===== config.mk =====
export PLATFORM = ihp-sg13g2
export DESIGN_NAME = image_pipe_v2
export DESIGN_NICKNAME = d
export VERILOG_FILES = /design/src/rtl/image_pipe_v2.sv
export SDC_FILE = /design/constraint.sdc
export NUM_CORES = 1
export LEC_CHECK = 0
export ABC_AREA = 1
export BUFFER_PORTS_ARGS = -buffer_cell sg13g2_buf_2
export CAP_MARGIN = 20
export CORE_UTILIZATION = 55
export CTS_BUF_LIST = sg13g2_buf_8 sg13g2_buf_16
export DETAILED_ROUTE_END_ITERATION = 8
export PLACE_DENSITY = 0.86
export SLEW_MARGIN = 20
export SYNTH_ARGS = -nofsm -noshare
export SYNTH_HDL_FRONTEND = slang
export SYNTH_SLANG_ARGS = --single-unit

===== constraint.sdc =====
create_clock -name clk -period 3.3 [get_ports clk]
set_input_delay 0.165 -clock clk [delete_from_list [all_inputs] [get_ports clk]]
set_output_delay 0.165 -clock clk [all_outputs]
set_load 0.01 [all_outputs]

===== src/rtl/image_pipe_v2.sv =====
// rtl/image_pipe_v2.sv - multi-lane pixel stage: input buffer, per-lane gain/offset/saturate, stall-absorbing output register
module image_pipe_v2 #(
    parameter int DW     = 8,
    parameter int NUM_CH = 3,
    parameter int DEPTH  = 8
) (
    input  logic                 clk,
    input  logic                 rst,
    input  logic [NUM_CH*DW-1:0] image_pipe_data_in,
    input  logic                 image_pipe_valid_in,
    input  logic                 image_pipe_end_in,
    output logic                 image_pipe_busy_out,
    output logic [NUM_CH*DW-1:0] image_pipe_data_out,
    output logic                 image_pipe_valid_out,
    output logic                 image_pipe_end_out,
    input  logic                 image_pipe_busy_in,
    input  logic                 reg_cpu_cs,
    input  logic                 reg_cpu_we,
    input  logic                 reg_cpu_re,
    input  logic [31:2]          reg_cpu_addr,
    input  logic [31:0]          reg_cpu_data_wr,
    output logic [31:0]          reg_cpu_data_rd,
    output logic                 reg_cpu_wack,
    output logic                 reg_cpu_rdv
);
    localparam int W  = NUM_CH * DW;
    localparam int AW = $clog2(DEPTH);
    localparam logic [AW:0] FULL_LVL = (AW+1)'(DEPTH);
    localparam logic [AW:0] HIGH_LVL = (AW+1)'(DEPTH - 2);
    localparam logic [AW:0] PTR_ONE  = (AW+1)'(1);
    localparam logic [13:0] ADDR_CTRL   = 14'h0;
    localparam logic [13:0] ADDR_GAIN   = 14'h1;
    localparam logic [13:0] ADDR_OFFSET = 14'h2;
    localparam logic [13:0] ADDR_STATUS = 14'h3;

    logic          enable_q, enable_d, bypass_q, ovf_q;
    logic [7:0]    gain_q, offset_q;
    logic [15:0]   frame_cnt_q;
    logic [AW:0]   wr_ptr_q, rd_ptr_q, level, level_d;
    logic [W:0]    mem_q [DEPTH];
    logic [W:0]    head;
    logic [W-1:0]  proc_data, data_q;
    logic          valid_q, end_q, busy_q;
    logic          push, pop, accept_out, wr_en, rd_req, rd_req_q;
    logic [13:0]   reg_idx;
    logic [31:0]   rd_mux, rd_data_q;
    logic          wack_q, rdv_q;
    logic [DW-1:0] lane;
    logic [DW+7:0] prod;
    logic [DW+5:0] sum;
    logic          unused_bits;

    assign unused_bits = ^{reg_cpu_addr[31:16], reg_cpu_data_wr[31:17], reg_cpu_data_wr[15:8]};

    assign reg_idx    = reg_cpu_addr[15:2];
    assign wr_en      = reg_cpu_cs && reg_cpu_we;
    assign rd_req     = reg_cpu_cs && reg_cpu_re;
    assign level      = wr_ptr_q - rd_ptr_q;
    assign head       = mem_q[rd_ptr_q[AW-1:0]];
    assign accept_out = valid_q && !image_pipe_busy_in;
    assign pop        = (level != '0) && (!valid_q || !image_pipe_busy_in);
    // A pop in the same cycle frees a slot, so a full buffer can still take a beat.
    assign push       = image_pipe_valid_in && enable_q && ((level != FULL_LVL) || pop);
    assign level_d    = level + {{AW{1'b0}}, push} - {{AW{1'b0}}, pop};
    assign enable_d   = (wr_en && reg_idx == ADDR_CTRL) ? reg_cpu_data_wr[0] : enable_q;

    always_comb begin
        proc_data = '0;
        lane      = '0;
        prod      = '0;
        sum       = '0;
        for (int k = 0; k < NUM_CH; k++) begin
            lane = head[k*DW +: DW];
            prod = {8'd0, lane} * {{DW{1'b0}}, gain_q};
            sum  = (DW+6)'(prod >> 4) + {{(DW-2){offset_q[7]}}, offset_q};
            if (bypass_q)
                proc_data[k*DW +: DW] = lane;
            else if (sum[DW+5])
                proc_data[k*DW +: DW] = '0;
            else if (|sum[DW+4:DW])
                proc_data[k*DW +: DW] = '1;
            else
                proc_data[k*DW +: DW] = sum[DW-1:0];
        end
    end

    always_comb begin
        rd_mux = '0;
        case (reg_idx)
            ADDR_CTRL:   rd_mux = {30'd0, bypass_q, enable_q};
            ADDR_GAIN:   rd_mux = {24'd0, gain_q};
            ADDR_OFFSET: rd_mux = {24'd0, offset_q};
            ADDR_STATUS: rd_mux = {8'(level), 7'd0, ovf_q, frame_cnt_q};
            default:     rd_mux = '0;
        endcase
    end

    always_ff @(posedge clk) begin
        if (push)
            mem_q[wr_ptr_q[AW-1:0]] <= {image_pipe_end_in, image_pipe_data_in};
    end

    always_ff @(posedge clk or posedge rst) begin
        if (rst) begin
            enable_q    <= 1'b1;
            bypass_q    <= 1'b0;
            gain_q      <= 8'h10;
            offset_q    <= 8'h00;
            ovf_q       <= 1'b0;
            frame_cnt_q <= 16'd0;
            wr_ptr_q    <= '0;
            rd_ptr_q    <= '0;
            busy_q      <= 1'b0;
            data_q      <= '0;
            valid_q     <= 1'b0;
            end_q       <= 1'b0;
            rd_data_q   <= 32'd0;
            rd_req_q    <= 1'b0;
            wack_q      <= 1'b0;
            rdv_q       <= 1'b0;
        end else begin
            enable_q <= enable_d;
            if (wr_en && reg_idx == ADDR_CTRL)   bypass_q <= reg_cpu_data_wr[1];
            if (wr_en && reg_idx == ADDR_GAIN)   gain_q   <= reg_cpu_data_wr[7:0];
            if (wr_en && reg_idx == ADDR_OFFSET) offset_q <= reg_cpu_data_wr[7:0];
            // A new drop wins over a simultaneous clear so no overflow event is lost.
            if (image_pipe_valid_in && !push)
                ovf_q <= 1'b1;
            else if (wr_en && reg_idx == ADDR_STATUS && reg_cpu_data_wr[16])
                ovf_q <= 1'b0;
            if (push) wr_ptr_q <= wr_ptr_q + PTR_ONE;
            if (pop)  rd_ptr_q <= rd_ptr_q + PTR_ONE;
            busy_q <= (level_d >= HIGH_LVL) || !enable_d;
            if (pop) begin
                data_q  <= proc_data;
                valid_q <= 1'b1;
                end_q   <= head[W];
            end else if (accept_out) begin
                valid_q <= 1'b0;
                end_q   <= 1'b0;
            end
            if (accept_out && end_q) frame_cnt_q <= frame_cnt_q + 16'd1;
            rd_req_q <= rd_req;
            if (rd_req && !rd_req_q) rd_data_q <= rd_mux;
            wack_q <= wr_en;
            rdv_q  <= rd_req;
        end
    end

    assign image_pipe_busy_out  = busy_q;
    assign image_pipe_data_out  = data_q;
    assign image_pipe_valid_out = valid_q;
    assign image_pipe_end_out   = end_q;
    assign reg_cpu_data_rd      = rd_data_q;
    assign reg_cpu_wack         = wack_q;
    assign reg_cpu_rdv          = rdv_q;
endmodule


---- After elaboration in Yosys (flattened, before gate mapping) ----
Memory sizes are Yosys's and may differ from the RTL's.
Cells that the tools add are included.
word-level totals
  bits in registers ....................... 104
  bits in writable memories ............... 200
  input bits .............................. 94
  output and inout bits ................... 61
  word-level logic and storage cells ...... 80
  memories kept ........................... 1
memory list
  memory  depth  bits a word  rd ports  clocked after Yosys merged registers in  wr ports  RTL line  source
  mem_q   8      25           1         0                                        1         40        logic [W:0] mem_q [DEPTH];
operators by class
  add/sub/neg operators ................... 9
  $mul .................................... 3
  order comparisons ....................... 1
  eq/ne operators ......................... 4
  mux-type cells .......................... 18
  reductions and logical operators ........ 29
operators with widths
  operator                 number
  $pmux W28 S4             1
  $mux W8                  9
  $mul A8 B8 Y16           3
  $add A13 B8 Y14          3
  $eq A14 B2 Y1 const B    2
  $add A16 B1 Y16 const B  1
  $reduce_or A5 Y1         3
  $eq A14 B1 Y1 const B    1
  $logic_and A1 B1 Y1      14
  $logic_not A14 Y1        1
  $add A4 B1 Y4 const B    2
  $mux W1                  8
  $logic_not A1 Y1         5
  $add A4 B1 Y4            1
  $ge A4 B3 Y1 const B     1
  $ne A4 B4 Y1 const B     1
  $reduce_bool A2 Y1       2
  $reduce_bool A4 Y1       1
  $sub A4 B1 Y4            1
  $sub A4 B4 Y4            1
  $logic_or A1 B1 Y1       3

---- Depth between registers and ports, before layout ----
Gate-level depths: netlist of run 1.
  depth after elaboration ................. 9
  gate-level depth with buffers ........... 47
  mapped depth without buffers ............ 43

---- Least setup slack after synthesis of run 1 ----
No wires, ideal clock.
  path kind ............................... register -> register
  from .................................... register rd_ptr_q[1]
  to ...................................... register data_q[10] (netlist: image_pipe_data_out[10])
  setup time .............................. 122 ps
  data arrival time ....................... 3098 ps
  required time ........................... 3178 ps
  path slack .............................. 80 ps
  cell stages (with the launch flop) ...... 40
  path buffers ............................ 8
  clock period less this slack ............ 3220 ps
  cell sequence ........................... dfrbpq_1 > buf_16 > inv_8 > nor2_2 > buf_16 > buf_16 > buf_16 > buf_16 > a22oi_1 > nand3_1 > nand2_2 > buf_8 > nor2_2 > xor2_1 > xor2_1 > xor2_1 > xnor2_1 > or2_2 > (+4 left out) > nand2b_1 > nand2_1 > inv_1 > nand2_2 > nand2_2 > nand2_2 > nand2_2 > nand3_1 > nand2_2 > nand2_2 > nand2_1 > xor2_1 > nand2_1 > nor2_2 > buf_4 > nand3_1 > nand2_2 > a21oi_2
between the ends
  word-level cells in the longest chain between the ends .. 7
  elaborated cells between the ends (all ways) .. 10
  classes of those cells .................. add/sub: 2; mul: 1; mux: 3; reduce/logical: 3; memory: 1
ends and longest elaborated chain
  item                    RTL line  source
  from (decl)             39        logic [AW:0] wr_ptr_q, rd_ptr_q, level, level_d;
  from (signal assigned)  132       if (pop) rd_ptr_q <= rd_ptr_q + PTR_ONE;
  $mem_v2 Z8 W25          --
  $mul A8 B8 Y16          74        prod = {8'd0, lane} * {{DW{1'b0}}, gain_q};
  $add A13 B8 Y14         75        sum = (DW+6)'(prod >> 4) + {{(DW-2){offset_q[7]}}, offset_q};
  $reduce_or A5 Y1        80        else if (|sum[DW+4:DW])
  $mux W8                 80
  $mux W8                 78        else if (sum[DW+5])
  $mux W8                 76        if (bypass_q)
  to (signal assigned)    135       data_q <= proc_data;
  to (decl)               42        logic [W-1:0] proc_data, data_q;
Several ways; a longest one is shown, not always the timed one.
A chain may end at the register's enable or synchronous reset.

---- Worst setup path in the final report of run 1 ----
  from .................................... register rd_ptr_q[0]
  to ...................................... register data_q[6] (netlist: image_pipe_data_out[6])
The elaborated chain is that of the path after synthesis.

==> results of run 1 <==
## timing repair
| action | CTS | global route |
|---|---|---|
| gates resized for setup | 68 | 63 |
| setup endpoints to repair | 24 | 24 |
| pin swaps | 93 | 108 |
| setup buffers | 86 | 51 |
| hold endpoints to repair | 1 | 1 |
| hold buffers | 1 | 2 |
## worst register-to-register path: cells and delay by family, from the launching register on
family	cells	stage delay, ns
buffers and inverters	7	0.62
flip-flops	1	0.20
XOR/XNOR	7	1.05
AND/OR/NAND/NOR	17	1.66
AO/OA/AOI/OAI	3	0.21
## worst paths after layout
kind | start | endpoint
max | rd_ptr_q[0]$_DFFE_PP0P_ | image_pipe_data_out[6]$_DFFE_PP0P_
max in group asynchronous | rst | frame_cnt_q[1]$_DFFE_PP0P_
min | reg_cpu_data_wr[2] | gain_q[2]$_DFFE_PP0P_
min reg2reg | mem_q[5][13]$_DFFE_PP_ | mem_q[5][13]$_DFFE_PP_
min in group asynchronous | rst | reg_cpu_data_rd[14]$_DFFE_PP0P_
max reg2reg | rd_ptr_q[0]$_DFFE_PP0P_ | image_pipe_data_out[6]$_DFFE_PP0P_
## kinds of logic after synthesis
logic type | count (synthesis)
other | 2
buffers and inverters | 495
multiplexers | 1
flip-flops | 293
AND/OR/NAND/NOR | 1623
AO/OA/AOI/OAI | 496
XOR/XNOR | 239
## through the flow
step / cell area [sq um] / power, W
after floorplan: 42200 / 0.0136
after global placement: 46400 / 0.0159
after detailed placement: 46400 / 0.0163
after CTS: 49400 / 0.0198
after global routing: 50100 / 0.0217
final: 50100 / 0.0205
## flip-flops by register name, indices dropped and copies added (netlist names)
register              cells
reg_cpu_rdv               1
mem_q                   200
enable_q                  1
offset_q                  8
image_pipe_valid_out      1
reg_cpu_data_rd          21
gain_q                    8
ovf_q                     1
image_pipe_busy_out       1
image_pipe_end_out        1
image_pipe_data_out      24
wr_ptr_q                  4
reg_cpu_wack              1
bypass_q                  1
frame_cnt_q              16
rd_ptr_q                  4
## power by group through the flow
stage          registers, W  clock network, W  logic, W
5_1_grt             0.00734           0.00317    0.0111
3_5_place_dp        0.00723                 0   0.00903
2_1_floorplan       0.00710                 0   0.00649
6_report            0.00725           0.00305    0.0102
3_3_place_gp        0.00720                 0   0.00873
4_1_cts             0.00722           0.00302   0.00955
## cell type report
class	instances	area share
multi-input cells	2359	0.445
repair buffers	939	0.161
clock buffers	49	0.0405
clock inverters	2	0.000254
tie cells	211	0.0306
inverters	307	0.0357
flip-flops and latches	293	0.287
## placed cells by master (no fill, tap or decap), types with 7 or more instances in the layout
cell type  Yosys  layout
a21oi_2       36      54
a21oi_1      129     111
nor2_1       256     229
nand2_1      640     602
nand3b_1      13      13
nor2b_2        3       7
buf_4         22      27
nor2_2        37      64
nand2_2      145     183
nor3_1        20      17
tielo          1      11
buf_1        102     716
nand3_1      289     289
tiehi          1     200
nor2b_1       58      54
a22oi_1       43      43
nand2b_2      10      11
nand2b_1     111     110
inv_2          9      13
buf_8         29      45
buf_2         20     153
o21ai_1      267     267
dfrbpq_1     293     291
buf_16        14      44
and2_1        26      25
xnor2_1      149     149
xor2_1        90      90
a21o_1        16      16
inv_1        289     287
## layer usage
layer / part of all wire / track usage / vias to the layer above
Metal4: 0.12 / 0.0105 / 39
Metal2: 0.50 / 0.324 / 10600
Metal1: - / - / 12000
Metal5: 0.0020 / 0 / -
Metal3: 0.38 / 0.176 / 1526
==> impl_metrics.py, run 1 <==
metrics = {
    "status": {
        "outcome": "complete, but fails checks",
        "violations": "negative setup slack",
    },
    "power": {
        "power_density_nw_per_um2": 410,
        "ir_drop_mv": 16.7,
        "p_seq_frac": 0.353,
        "clkPwrFrac": 0.149,
        "p_sw_w": 0.00745,
        "swShare": 0.363,
        "p_comb_frac": 0.498,
        "power.internal_w": 0.0131,
        "p_leak_nw": 1790,
    },
    "min_path": {
        "hold_depth": 3,
        "min_path_type": "in2reg",
    },
    "yosys": {
        "synth_xor_area_frac": 0.0854,
        "synth_seq_cells": 293,
        "yosys.area_share.simple": 0.334,
        "syn_inst": 3149,
        "synth.cell_area_sq_um": 40600,
        "synth_top_area_share": 0.353,
        "synth_comb_area_leader": "simple AND/OR/NAND/NOR gates",
        "yosysTopAreaCell": "dfrbpq_1",
        "avgSynthCellArea_sq_um": 12.9,
        "seq_area_frac_synth": 0.353,
        "ys_types": 43,
        "synth_mux_area_frac": 0.000446,
        "yosysMostFrequentCell": "nand2_1",
        "yosys-top-cells-area": "dfrbpq_1 (35%), nand2_1 (11%), nand3_1 (6.5%)",
        "synth_ff_type": "dfrbpq_1",
        "synth_compound_area_frac": 0.120,
        "netlist_top_cells_count": "nand2_1 (640), dfrbpq_1 (293), inv_1 (289), nand3_1 (289), o21ai_1 (267)",
        "ys_warn_count": 1,
    },
    "worst_setup_path": {
        "slowest_stage": "dfrbpq_2",
        "criticalPathCategory": "reg2reg",
        "critPathTopFamily": "simple AND/OR/NAND/NOR gates",
        "cp_data_arrival_time_ns": 4.07,
        "cp_max_fo": 8,
        "end_kind": "register",
        "cp.depth": 34,
        "critPathLaunchType": "register",
        "cpPeakStageDelay_ns": 0.20,
        "critPathBufInv": 7,
        "cp.required_ns": 3.50,
        "rrSetupSlack_ns": -0.58,
        "reg2regPathDepth": 34,
    },
    "route": {
        "metal2_length_um": 48700,
        "drt_iter0_drc": 1868,
        "vias": 24200,
        "route.metal4.wl_um": 11600,
        "ant_nets": 0,
        "wl_per_cell_um": 23.3,
        "wl_metal3_um": 36600,
        "drc": 0,
        "vias_per_cell": 5.82,
        "firstDrtPassIters": 5,
        "finalWirelength_um": 97100,
    },
    "timing": {
        "rsz0062_at_grt": "yes",
        "finalSetupTns_ns": -9.40,
        "tightestPinTransition_ns": 0.406,
        "fmax_mhz": 258,
        "fin_crit_ns": 3.88,
        "drv_fanout": 0,
        "final_max_slew_viol_count": 0,
        "clock_skew_ns": 0.0151,
        "timing.max_slew.rel_slack": 0.838,
        "setup_viol": 24,
        "finalHoldViolCount": 0,
        "fin_hold_ws_ns": 0.0460,
        "setup_slack_ns": -0.576,
        "period_share": 1.17,
    },
    "global_routing": {
        "overflow": 0,
        "grt_max_degree": 9,
        "antenna_found_initial": 0,
        "grt_pass1_wl_um": 142000,
        "grt_usage": 0.124,
        "grt_pass1_vias": 21700,
    },
    "clock_tree": {
        "cts_max_level": 3,
        "clock_latency_ns": 0.32,
        "cts-root-buf": "buf_8",
        "cts.sinks": 293,
        "cts_tree": "done",
        "clk_pin_slew_ns": 0.03,
        "cts_buffer_depth": 3,
        "cts-buffers-inserted": 46,
    },
    "layout": {
        "multiInputGateArea_sq_um": 22300,
        "nets": 4251,
        "areaGrowthSynthToFinish_pct": 23.2,
        "layout-drive-gt1-share": 0.149,
        "antenna_cells": 0,
        "nFillCells": 3356,
        "fin_cells": 4160,
        "register_area_sq_um": 14400,
        "fin_util": 0.688,
    },
    "floorplan": {
        "die_area_sq_um": 94100,
        "start_util": 0.558,
        "die_h_um": 307,
        "coreArea_sq_um": 72800,
        "row_count": 71,
        "n_tap_cell": 0,
        "die_w_um": 307,
        "ioPinCount": 155,
    },
    "place": {
        "dp_hpwl_um": 68000,
        "port_buffers": 104,
        "placed_cells": 3971,
        "gp_congestion": 0.478,
        "pre_cts_ws_ns": -0.264,
    },
    "flow_run": {
        "drv_cap": 0,
    },
}
No activity file was read; power rests on OpenSTA's default activity.
==> inputs of run 2 (changes only) <==
--- a/config.mk
+++ b/config.mk
@@ -11,7 +11,8 @@
 export CORE_UTILIZATION = 55
 export CTS_BUF_LIST = sg13g2_buf_8 sg13g2_buf_16
 export DETAILED_ROUTE_END_ITERATION = 8
-export PLACE_DENSITY = 0.86
+export PLACE_DENSITY = 0.83
+export SKIP_CTS_REPAIR_TIMING = 1
 export SLEW_MARGIN = 20
 export SYNTH_ARGS = -nofsm -noshare
 export SYNTH_HDL_FRONTEND = slang
==> constraint.sdc (replaced) <==
create_clock -name clk -period 4.07 [get_ports clk]
set_input_delay 0.2035 -clock clk [delete_from_list [all_inputs] [get_ports clk]]
set_output_delay 0.2035 -clock clk [all_outputs]
set_load 0.01 [all_outputs]
==> impl_metrics.py, run 2 (synthesized netlist as in run 1, its figures left out) <==
metrics = {
    "status": {
        "outcome": "completed",
    },
    "worst_setup_path": {
        "rr_endpoint": "image_pipe_data_out[18]$_DFFE_PP0P_",
        "critPathBufInv": 8,
        "criticalPathCategory": "reg2reg",
        "crit_top_cell": "xnor2_1",
        "rrSetupSlack_ns": 0.31,
        "critPathTopFamily": "XOR/XNOR gates",
        "cp_max_fo": 8,
        "reg2regPathDepth": 32,
        "slowest_stage": "dfrbpq_2",
        "rr_startpoint": "rd_ptr_q[1]$_DFFE_PP0P_",
        "cp.depth": 32,
        "cp.required_ns": 4.27,
        "end_kind": "register",
        "cp_data_arrival_time_ns": 3.96,
        "critPathLaunchType": "register",
        "cpPeakStageDelay_ns": 0.26,
    },
    "clock_tree": {
        "clock_latency_ns": 0.33,
        "cts.sinks": 293,
        "cts-buffers-inserted": 46,
        "cts_tree": "done",
        "cts-root-buf": "buf_8",
        "cts_max_level": 3,
        "cts_buffer_depth": 3,
        "clk_pin_slew_ns": 0.03,
    },
    "route": {
        "drc": 0,
        "drt_iter0_drc": 1142,
        "ant_nets": 0,
        "finalWirelength_um": 77700,
        "wl_per_cell_um": 21.9,
        "vias": 20200,
        "metal2_length_um": 41500,
        "vias_per_cell": 5.69,
        "route.metal4.wl_um": 3690,
        "firstDrtPassIters": 5,
        "wl_metal3_um": 32500,
    },
    "floorplan": {
        "start_util": 0.558,
        "n_tap_cell": 0,
        "die_h_um": 307,
        "row_count": 71,
        "ioPinCount": 155,
        "die_w_um": 307,
        "coreArea_sq_um": 72800,
        "die_area_sq_um": 94100,
    },
    "place": {
        "port_buffers": 104,
        "dp_hpwl_um": 61700,
        "gp_congestion": 0.467,
    },
    "power": {
        "finalPower_w": 0.0147,
        "ir_drop_mv": 9.18,
        "power_density_nw_per_um2": 330,
        "p_leak_nw": 2000,
    },
    "timing": {
        "rsz0062_at_grt": "yes",
        "fmax_mhz": 266,
        "setup_viol": 0,
        "final_max_slew_viol_count": 0,
        "tightestPinTransition_ns": 0.414,
        "timing.max_slew.rel_slack": 0.835,
        "fin_crit_ns": 3.76,
        "period_share": 0.923,
        "finalSetupTns_ns": 0,
        "drv_fanout": 0,
        "clock_skew_ns": 0.0180,
        "finalHoldViolCount": 0,
    },
    "min_path": {
        "hp-start": "reg_cpu_data_wr[4]",
        "min_to": "gain_q[4]$_DFFE_PP1P_",
        "hold_depth": 2,
        "min_path_type": "in2reg",
    },
    "layout": {
        "layout_commonest_cell": "nand2_1",
        "nets": 3642,
        "mostFrequentLayoutCells": "nand2_1 (637), dfrbpq_1 (291), nand3_1 (289), inv_1 (288), o21ai_1 (267)",
        "fin_util": 0.611,
        "layout-drive-gt1-share": 0.129,
        "antenna_cells": 0,
        "areaGrowthSynthToFinish_pct": 9.42,
        "largest_reg_flops": 200,
    },
    "flow_run": {
        "drv_cap": 0,
    },
    "global_routing": {
        "antenna_found_initial": 0,
        "overflow": 0,
        "grt_pass1_vias": 19300,
        "grt_pass1_wl_um": 121000,
        "grt_usage": 0.105,
        "grt_max_degree": 9,
    },
}
run 2: cell count changes in the layout (fill, tap and decap cells not counted), moves of 16 or more:
| cell | change |
|---|---|
| a21oi_2 | -16 |
| nor2_1 | +26 |
| buf_2 | -18 |
| buf_1 | -533 |
| nor2_2 | -26 |
| nand2_1 | +35 |
| nand2_2 | -35 |
| buf_4 | -23 |
| a21oi_1 | +16 |
| buf_8 | -27 |
run 2: worst max-delay path by stage:
stage                            start                                   to  slack, ns
2_1_floorplan  rd_ptr_q[1]$_DFFE_PP0P_  image_pipe_data_out[10]$_DFFE_PP0P_       0.85
3_3_place_gp   rd_ptr_q[0]$_DFFE_PP0P_  image_pipe_data_out[22]$_DFFE_PP0P_       0.09
3_5_place_dp   rd_ptr_q[0]$_DFFE_PP0P_  image_pipe_data_out[22]$_DFFE_PP0P_      0.005
4_1_cts        rd_ptr_q[0]$_DFFE_PP0P_  image_pipe_data_out[22]$_DFFE_PP0P_      -0.02
5_1_grt        rd_ptr_q[0]$_DFFE_PP0P_  image_pipe_data_out[18]$_DFFE_PP0P_      -0.06
6_report       rd_ptr_q[1]$_DFFE_PP0P_  image_pipe_data_out[18]$_DFFE_PP0P_       0.31
run 2: report_power, final:
group,switching (W),internal [W]
logic,0.00394,0.00245
registers,0.000395,0.00545
clock network,0.000837,0.00160
total,0.00517,0.00950
run 2: area by class of cell:
class | count | area (sq um)
Multi-Input combinational cell | 2359 | 22000
Timing Repair Buffer | 330 | 2800
Clock buffer | 50 | 2050
Inverter | 307 | 1780
Sequential cell | 293 | 14400
Fill cell | 3992 | 28300
Tie cell | 211 | 1530
run 2: routing by layer:
metal,track usage,vias to the layer above,part of all wire
Metal1,-,10800,-
Metal2,0.265,8866,0.53
Metal3,0.164,509,0.42
Metal4,0.00239,6,0.047
Metal5,0,-,0.00012
run 2: stage by stage:
stage,cells,setup slack (ns),hold slack [ns],area [sq um]
floorplan,3358,0.850,0.260,42200
global placement,3471,0.0893,0.269,42100
detailed placement,3471,0.00484,0.275,42100
CTS,3521,-0.0238,0.0161,44100
global route,3550,-0.0556,0.00236,44500
finish,3550,0.312,0.0509,44500
==> inputs of run 3 (changes only) <==
--- a/config.mk
+++ b/config.mk
@@ -13,6 +13,7 @@
 export DETAILED_ROUTE_END_ITERATION = 8
 export PLACE_DENSITY = 0.83
 export SKIP_CTS_REPAIR_TIMING = 1
+export SKIP_LAST_GASP = 1
 export SLEW_MARGIN = 20
 export SYNTH_ARGS = -nofsm -noshare
 export SYNTH_HDL_FRONTEND = slang
==> constraint.sdc (replaced) <==
create_clock -name clk -period 3.6 [get_ports clk]
set_input_delay 0.18 -clock clk [delete_from_list [all_inputs] [get_ports clk]]
set_output_delay 0.18 -clock clk [all_outputs]
set_load 0.01 [all_outputs]
==> impl_metrics.py, run 3 (synthesized netlist as in run 1, its figures left out) <==
metrics = {
    "status": {
        "outcome": "complete, but fails checks",
        "violations": "negative setup slack",
    },
    "power": {
        "power.internal_w": 0.0115,
        "swShare": 0.355,
        "ir_drop_mv": 20.9,
        "p_sw_w": 0.00633,
        "finalPower_w": 0.0179,
        "p_seq_frac": 0.370,
        "p_comb_frac": 0.476,
        "clkPwrFrac": 0.155,
        "power_density_nw_per_um2": 377,
        "p_leak_nw": 1880,
    },
    "global_routing": {
        "grt_pass1_vias": 20100,
        "antenna_found_initial": 0,
        "grt_pass1_wl_um": 127000,
        "grt_max_degree": 9,
        "grt_usage": 0.110,
        "overflow": 0,
    },
    "timing": {
        "tightestPinTransition_ns": 0.375,
        "setup_viol": 15,
        "fmax_mhz": 274,
        "final_max_slew_viol_count": 0,
        "period_share": 1.01,
        "rsz0062_at_grt": "yes",
        "timing.max_slew.rel_slack": 0.850,
        "drv_fanout": 0,
        "setup_slack_ns": -0.0455,
        "clock_skew_ns": 0.0158,
        "fin_crit_ns": 3.65,
        "finalHoldViolCount": 0,
    },
    "floorplan": {
        "row_count": 71,
        "ioPinCount": 155,
        "coreArea_sq_um": 72800,
        "start_util": 0.558,
        "die_area_sq_um": 94100,
        "n_tap_cell": 0,
        "die_h_um": 307,
        "die_w_um": 307,
    },
    "route": {
        "metal2_length_um": 44800,
        "drc": 0,
        "route.metal4.wl_um": 6160,
        "drt_iter0_drc": 1361,
        "wl_metal3_um": 33300,
        "wl_per_cell_um": 22.0,
        "vias_per_cell": 5.68,
        "vias": 21700,
        "ant_nets": 0,
        "firstDrtPassIters": 5,
        "finalWirelength_um": 84300,
    },
    "layout": {
        "mostFrequentLayoutCells": "nand2_1 (592), buf_1 (412), dfrbpq_1 (291), nand3_1 (289), inv_1 (284)",
        "multiInputGateArea_sq_um": 22300,
        "layout_commonest_cell": "nand2_1",
        "layout-drive-gt1-share": 0.155,
        "largest_reg_flops": 200,
        "antenna_cells": 0,
        "areaGrowthSynthToFinish_pct": 16.7,
        "register_area_sq_um": 14400,
        "fin_cells": 3826,
        "nFillCells": 3714,
        "nets": 3917,
    },
    "clock_tree": {
        "cts-root-buf": "buf_8",
        "cts_max_level": 3,
        "clock_latency_ns": 0.33,
        "cts-buffers-inserted": 46,
        "cts_tree": "done",
        "clk_pin_slew_ns": 0.03,
        "cts_buffer_depth": 3,
        "cts.sinks": 293,
    },
    "worst_setup_path": {
        "crit_top_cell": "nand2_2",
        "cp_data_arrival_time_ns": 3.83,
        "cp.required_ns": 3.79,
        "end_kind": "register",
        "criticalPathCategory": "reg2reg",
        "cpPeakStageDelay_ns": 0.27,
        "critPathLaunchType": "register",
        "slowest_stage": "dfrbpq_1",
        "cp_max_fo": 8,
    },
    "place": {
        "port_buffers": 104,
        "gp_congestion": 0.467,
        "placed_cells": 3676,
        "dp_hpwl_um": 63500,
    },
    "min_path": {
        "min_path_type": "in2reg",
    },
    "flow_run": {
        "drv_cap": 0,
    },
}
==> run 3: power groups by stage <==
| stage | combinational, W | sequential, W | clock, W |
|---|---|---|---|
| after floorplan | 0.00595 | 0.00650 | 0 |
| after detailed placement | 0.00758 | 0.00661 | 0 |
| after CTS | 0.00765 | 0.00659 | 0.00277 |
| after global routing | 0.00939 | 0.00669 | 0.00288 |
| final | 0.00850 | 0.00661 | 0.00276 |
| after global placement | 0.00735 | 0.00658 | 0 |
==> run 3: final timing paths <==
check,to,cells after the start,slack (ns),startpoint
worst max-delay path,image_pipe_data_out[3]$_DFFE_PP0P_,37,-0.05,rd_ptr_q[2]$_DFFE_PP0P_
worst min-delay path,reg_cpu_rdv$_DFF_PP0_,3,0.03,reg_cpu_re
worst max register to register,image_pipe_data_out[3]$_DFFE_PP0P_,37,-0.05,rd_ptr_q[2]$_DFFE_PP0P_
worst min register to register,frame_cnt_q[15]$_DFFE_PP0P_,1,0.28,frame_cnt_q[15]$_DFFE_PP0P_
max in group asynchronous,frame_cnt_q[8]$_DFFE_PP0P_,5,2.66,rst
min in group asynchronous,reg_cpu_data_rd[9]$_DFFE_PP0P_,2,0.17,rst
==> run 3: cell type report <==
type,count,area share
Multi-Input combinational cell,2359,0.470
Tie cell,211,0.0323
Inverter,307,0.0376
Clock buffer,49,0.0427
Timing Repair Buffer,605,0.115
Sequential cell,293,0.303
Clock inverter,2,0.000268
==> run 3: per-stage QoR <==
step	utilization	setup slack, ns	area, sq um	hold WS, ns	setup TNS (ns)
CTS	0.630	-0.115	45900	-0.0149	-1.17
global route	0.652	-0.353	47400	0.0109	-7.28
floorplan	-	0.380	42200	0.260	0
finish	0.652	-0.0455	47400	0.0304	-0.273
detailed placement	0.602	-0.0436	43800	0.273	-0.329
global placement	0.602	0.0791	43800	0.272	0
==> run 3: critical path, delay by kind of cell, from the launching register on <==
family          cells  cell delay, ns
simple gates       26            2.14
compound gates      3            0.32
buf+inv             7            0.62
xor+xnor            1            0.14
flops               1            0.27
==> run 3: metal layers <==
layer | global-route usage | up-vias | part of all wire
Metal1 | - | 11400 | -
Metal2 | 0.285 | 9477 | 0.53
Metal3 | 0.165 | 863 | 0.39
Metal4 | 0.00352 | 6 | 0.073
Metal5 | 0 | - | 0.00085
